--- src/rtl/reg_wb_arbiter.sv ---
// rtl/reg_wb_arbiter.sv - round-robin writeback arbiter for two register-file writers
// Optional pending-write scoreboard and hazard output built only with WB_HAZARD_EN.
module reg_wb_arbiter #(
    parameter int DW = 16,
    parameter int AW = 4
) (
    input  logic          clk,
    input  logic          rst,
    input  logic          a_req,
    input  logic [AW-1:0] a_addr,
    input  logic [DW-1:0] a_data,
    output logic          a_gnt,
    input  logic          b_req,
    input  logic [AW-1:0] b_addr,
    input  logic [DW-1:0] b_data,
    output logic          b_gnt,
    input  logic          rsv_valid,
    input  logic [AW-1:0] rsv_addr,
    input  logic [AW-1:0] chk_r1,
    input  logic [AW-1:0] chk_r2,
    output logic          hazard,
    output logic [AW-1:0] wr,
    output logic [DW-1:0] wd,
    output logic          regwrt
);
    localparam int NR = 1 << AW;

    // Set once A wins, so B takes the next tie; cleared once B wins.
    logic prio_b;

    always_comb begin
        a_gnt = 1'b0;
        b_gnt = 1'b0;
        if (!rst) begin
            if (a_req && (!b_req || !prio_b))
                a_gnt = 1'b1;
            else if (b_req)
                b_gnt = 1'b1;
        end
    end

    always_ff @(posedge clk) begin
        if (rst) begin
            prio_b <= 1'b0;
            regwrt <= 1'b0;
            wr     <= '0;
            wd     <= '0;
        end else begin
            regwrt <= a_gnt | b_gnt;
            if (a_gnt) begin
                wr     <= a_addr;
                wd     <= a_data;
                prio_b <= 1'b1;
            end else if (b_gnt) begin
                wr     <= b_addr;
                wd     <= b_data;
                prio_b <= 1'b0;
            end
        end
    end

`ifdef WB_HAZARD_EN
    logic [NR-1:0] busy;

    // The set is written last so a same-address reservation outlives the clear.
    always_ff @(posedge clk) begin
        if (rst) begin
            busy <= '0;
        end else begin
            if (regwrt)
                busy[wr] <= 1'b0;
            if (rsv_valid)
                busy[rsv_addr] <= 1'b1;
        end
    end

    assign hazard = busy[chk_r1] | busy[chk_r2];
`else
    logic unused_hz;
    assign unused_hz = ^{rsv_valid, rsv_addr, chk_r1, chk_r2, NR[0]};
    assign hazard    = 1'b0;
`endif

endmodule

--- config.mk ---
export PLATFORM = ihp-sg13g2
export DESIGN_NAME = reg_wb_arbiter
export DESIGN_NICKNAME = d
export VERILOG_FILES = /design/src/rtl/reg_wb_arbiter.sv
export SDC_FILE = /design/constraint.sdc
export NUM_CORES = 1
export LEC_CHECK = 0
export BUFFER_PORTS_ARGS = -buffer_cell sg13g2_buf_2
export CAP_MARGIN = 10
export CORE_MARGIN = 22
export CORE_UTILIZATION = 45
export CTS_CLUSTER_SIZE = 8
export DETAILED_ROUTE_END_ITERATION = 10
export PLACE_DENSITY = 0.79
export SETUP_SLACK_MARGIN = 0.5
export SLEW_MARGIN = 20
export SYNTH_ARGS = -nofsm -noshare
export SYNTH_HDL_FRONTEND = slang
export SYNTH_SLANG_ARGS = --single-unit
--- constraint.sdc ---
create_clock -name clk -period 1 [get_ports clk]
set_input_delay 0.2 -clock clk [delete_from_list [all_inputs] [get_ports clk]]
set_output_delay 0.2 -clock clk [all_outputs]
set_load 0.05 [all_outputs]
After elaboration in Yosys (flattened, before gate mapping). Index checks and enable logic that the tools add are counted.

Flip-flop bits (word level): 22.

Multiplexer cells: 11. Bitwise gates (word level): 1. Reduce and logical (&&, ||, !) cells: 5.

Operators with widths (count): $mux W16 (2); $mux W4 (2); $mux W1 (7); $logic_not A1 Y1 (2); $reduce_bool A2 Y1 (1); $logic_and A1 B1 Y1 (1); $logic_or A1 B1 Y1 (1); $or A1 B1 Y1 (1).

Depth between registers and ports, before layout.
Depth after elaboration: 7. Mapped depth: 6. Gate-level depth less buffers: 4.

Worst setup path before layout. Ideal clock, no wire load.

Kind: input-to-output. From: input b_req. To: output a_gnt. Data arrival time: 736 ps. Data required time: 800 ps. Setup slack: 64 ps. Cell stages on the path: 5. Buffers on the path: 2. Cells stage by stage: nand2_1 nand3_1 buf_1 buf_1 inv_1.

Cells in the longest elaborated chain, start to end: 5.

Ends and longest elaborated chain: from (decl) (line 13) `input logic b_req,`; $logic_not A1 Y1 (line 35) `if (a_req && (!b_req || !prio_b))`; $logic_or A1 B1 Y1 (line 35); $logic_and A1 B1 Y1 (line 35); $mux W1 (line 35); $mux W1 (line 34) `if (!rst) begin`; to (decl) (line 12) `output logic a_gnt,`.

No other way between the ends.

Final worst setup path.
From: register prio_b. To: register prio_b.

Cells in the longest elaborated chain, start to end: 6.

Ends and longest elaborated chain: from (decl) (line 29) `logic prio_b;`; from (signal assigned) (line 44) `prio_b <= 1'b0;`; from (signal assigned) (line 53) `prio_b <= 1'b1;`; from (signal assigned) (line 57) `prio_b <= 1'b0;`; $logic_not A1 Y1 (*) (line 35); $logic_or A1 B1 Y1 (*) (line 35); $logic_and A1 B1 Y1 (*) (line 35); $mux W1 (line 35); $mux W1 (line 34); $mux W1 / $reduce_bool A2 Y1 (equally long branches).

Mark *: on every way between the ends. The rest lies on a longest branch, timed or not. A chain may end at the register's enable or synchronous reset.

==> reports/metrics.cfg <==
[setup_path]
crit_path_max_fanout=2
crit_chain=nand2b_1, buf_1, buf_1, buf_1, buf_1, buf_1, buf_1, buf_1, buf_1, buf_1, buf_2, a21oi_2
r2r_slack_ns=-0.12
required_ns=1.08
cp_data_arrival_time_ns=1.20
slowest_delay_ns=0.19
crit_path_frequent_cell=buf_1
slowest_stage=dfrbpq_2
path_buf_inv=10
startpoint_type=flip-flop
startpoint=prio_b
path_delay_family=buffers and inverters
r2r-start=prio_b
end_kind=flip-flop
worstSetupPathType=reg -> reg

[final_layout]
multiInputGateArea_um2=824
num-fill-cells=143
regArea_um2=1110
num-nets-final=332
layout-drive-gt1-share=0.436
diodes=0
syn_to_final_growth_pct=82.0

[synth]
syn_inst=145
syn-cell-area_um2=2230
synth_top_area_frac=0.483
synth_area_leaders=dfrbpq_1 48%, mux2_1 16%, inv_1 10%, a21oi_1 8.5%, o21ai_1 8.1%
yosys.area.top_type=dfrbpq_1
synth-seq-cells=22
synth.distinct_cells=14
yosysWarnings=1
seq_area_frac_synth=0.483
syn_area_per_cell_um2=15.4

[sta]
rsz0062_at_grt=true
relSlewSlack=0.922
final_hold_viol_count=0
setup-tns-final_ns=-0.340
worstMarginPinSlew_ns=0.195
fin_ws_ns=-0.118
min_period_over_period=1.12
max_freq_mhz=895
skew_ns=0.00729
report.final.slew_viol_count=0
period_minus_slack_ns=1.12
setup_viol=8
drv_fanout=0

[die]
start_util=0.468
die_area_um2=13100
die_x_um=114
n_tap_cell=0
io-pin-count=81
rows=18
core_um2=4770
die-height_um=114

[drt]
dr_total_vias=1431
metal4WireLength_um=435
wl_metal2_um=4430
wl_metal3_um=2570
drt_wl_total_um=7440
remaining_drc_errors=0
ant_nets=0
drt_iter0_drc=76
routedWlPerCell_um=27.0
dr.pass1.iters=4
vias_per_cell=5.20

[power]
p_sw_uw=559
pwr-share-comb=0.277
power.leakage_uw=0.0976
sequentialPowerShare=0.554
switching_share=0.234
clkPwrFrac=0.169
power_density_nw_per_um2=588
intPower_uw=1830
vdd_drop_max_mv=4.61

[clock_tree]
clock_sinks=22
postCtsHoldBufs=0
cts_inserted_buffers=5
root_buffer=buf_4
tritoncts=done
clkLatencyLatePin_ns=0.20
path_clk_slew_ns=0.05
clockBufferDepth=2
htree_levels=2

[grt]
grt_pass1_vias=1326
grt_max_degree=9
grt_remaining_overflow=0
antenna_found_initial=0
grt_pass1_wl_um=9320
track_usage=0.0691

[run_status]
outcome=finished, violations left
violations=negative setup slack

[hold_path]
min_from=rst
min_path_type=in -> reg

[placed_design]
hpwl_um=4200
gp_congestion=0.529
port_buffers=66
post-place-ws_ns=0.0215

[run]
maxCapViolCount=0

[what timing repair did]
action,4_1_cts,5_1_grt
setup buffers,22,8
pin swaps,1,7
endpoints found under the setup margin,44,45
gates resized for setup,75,31
[layer usage]
layer	track usage	up-vias	share of wire
Metal1	-	706	-
Metal2	0.215	666	0.60
Metal3	0.0800	59	0.35
Metal4	0	0	0.058
Metal5	0	-	0
[state kept, by name (all words and copies together) (netlist names)]
register  count
wr            4
wd           16
regwrt        1
prio_b        1
[cell families after synthesis]
kind of cell,share of synthesized area
compound gates,0.167
flops,0.483
other cells,0.00650
mux,0.162
buf+inv,0.159
simple gates,0.0227
[cells in the mapped netlist]
cell and number:
mux2_1 20, nand2b_1 2, buf_8 2, a21oi_1 21, tielo 1, nand3_1 2, buf_4 1, dfrbpq_1 22
o21ai_1 20, tiehi 1, inv_2 1, inv_1 42, nand2_1 2, buf_1 8
[worst paths after layout]
check / cells after the start / endpoint
max: 12 / prio_b
min: 2 / prio_b
max reg2reg: 12 / prio_b
min reg2reg: 3 / wr[1]
[worst reg2reg max path: cells and delay by family, from the launching register on]
family	cells	stage delay, ns
buffers and inverters	10	0.65
and+or+nand+nor	1	0.10
AOI/OAI and AO/OA	1	0.05
DFF	1	0.19
[cell usage in the layout, fill, tap and decap left out]
| master | synthesis | final |
|---|---|---|
| buf_2 | 0 | 48 |
| inv_4 | 0 | 1 |
| dfrbpq_2 | 0 | 20 |
| tiehi | 1 | 22 |
| inv_8 | 0 | 1 |
| buf_1 | 8 | 28 |
| a21oi_2 | 0 | 7 |
| buf_16 | 0 | 6 |
| nand2b_1 | 2 | 2 |
| buf_8 | 2 | 29 |
| a21oi_1 | 21 | 14 |
| mux2_1 | 20 | 20 |
| nand3_1 | 2 | 2 |
| buf_4 | 1 | 7 |
| inv_2 | 1 | 1 |
| inv_1 | 42 | 42 |
| tielo | 1 | 1 |
| o21ai_1 | 20 | 20 |
| nand2_1 | 2 | 2 |
| dfrbpq_1 | 22 | 2 |
[power by group through the flow]
stage | registers (uW) | clock network [uW] | logic [uW]
after floorplan | 1410 | 0 | 179
after global placement | 1300 | 0 | 422
after detailed placement | 1300 | 0 | 427
after CTS | 1320 | 401 | 573
after global routing | 1330 | 440 | 697
final | 1320 | 405 | 662
[area by class of cell]
class	count	share of cell area
multi-input combinational	67	0.203
timing repair buffer	113	0.399
clock inverter	2	0.00268
sequential	22	0.274
inverter	43	0.0625
tie	23	0.0411
clock buffer	5	0.0178
[through the flow]
| step | power, uW | cell area (um2) | util | instances | hold WS (ns) |
|---|---|---|---|---|---|
| floorplan | 1590 | 2460 | - | 166 | 0.253 |
| global placement | 1720 | 3060 | 0.641 | 238 | 0.304 |
| detailed placement | 1730 | 3060 | 0.641 | 238 | 0.309 |
| CTS | 2290 | 3770 | 0.791 | 267 | 0.117 |
| global route | 2460 | 4070 | 0.853 | 275 | 0.112 |
| finish | 2390 | 4070 | 0.853 | 275 | 0.126 |
(Power assumes the default switching activity.)
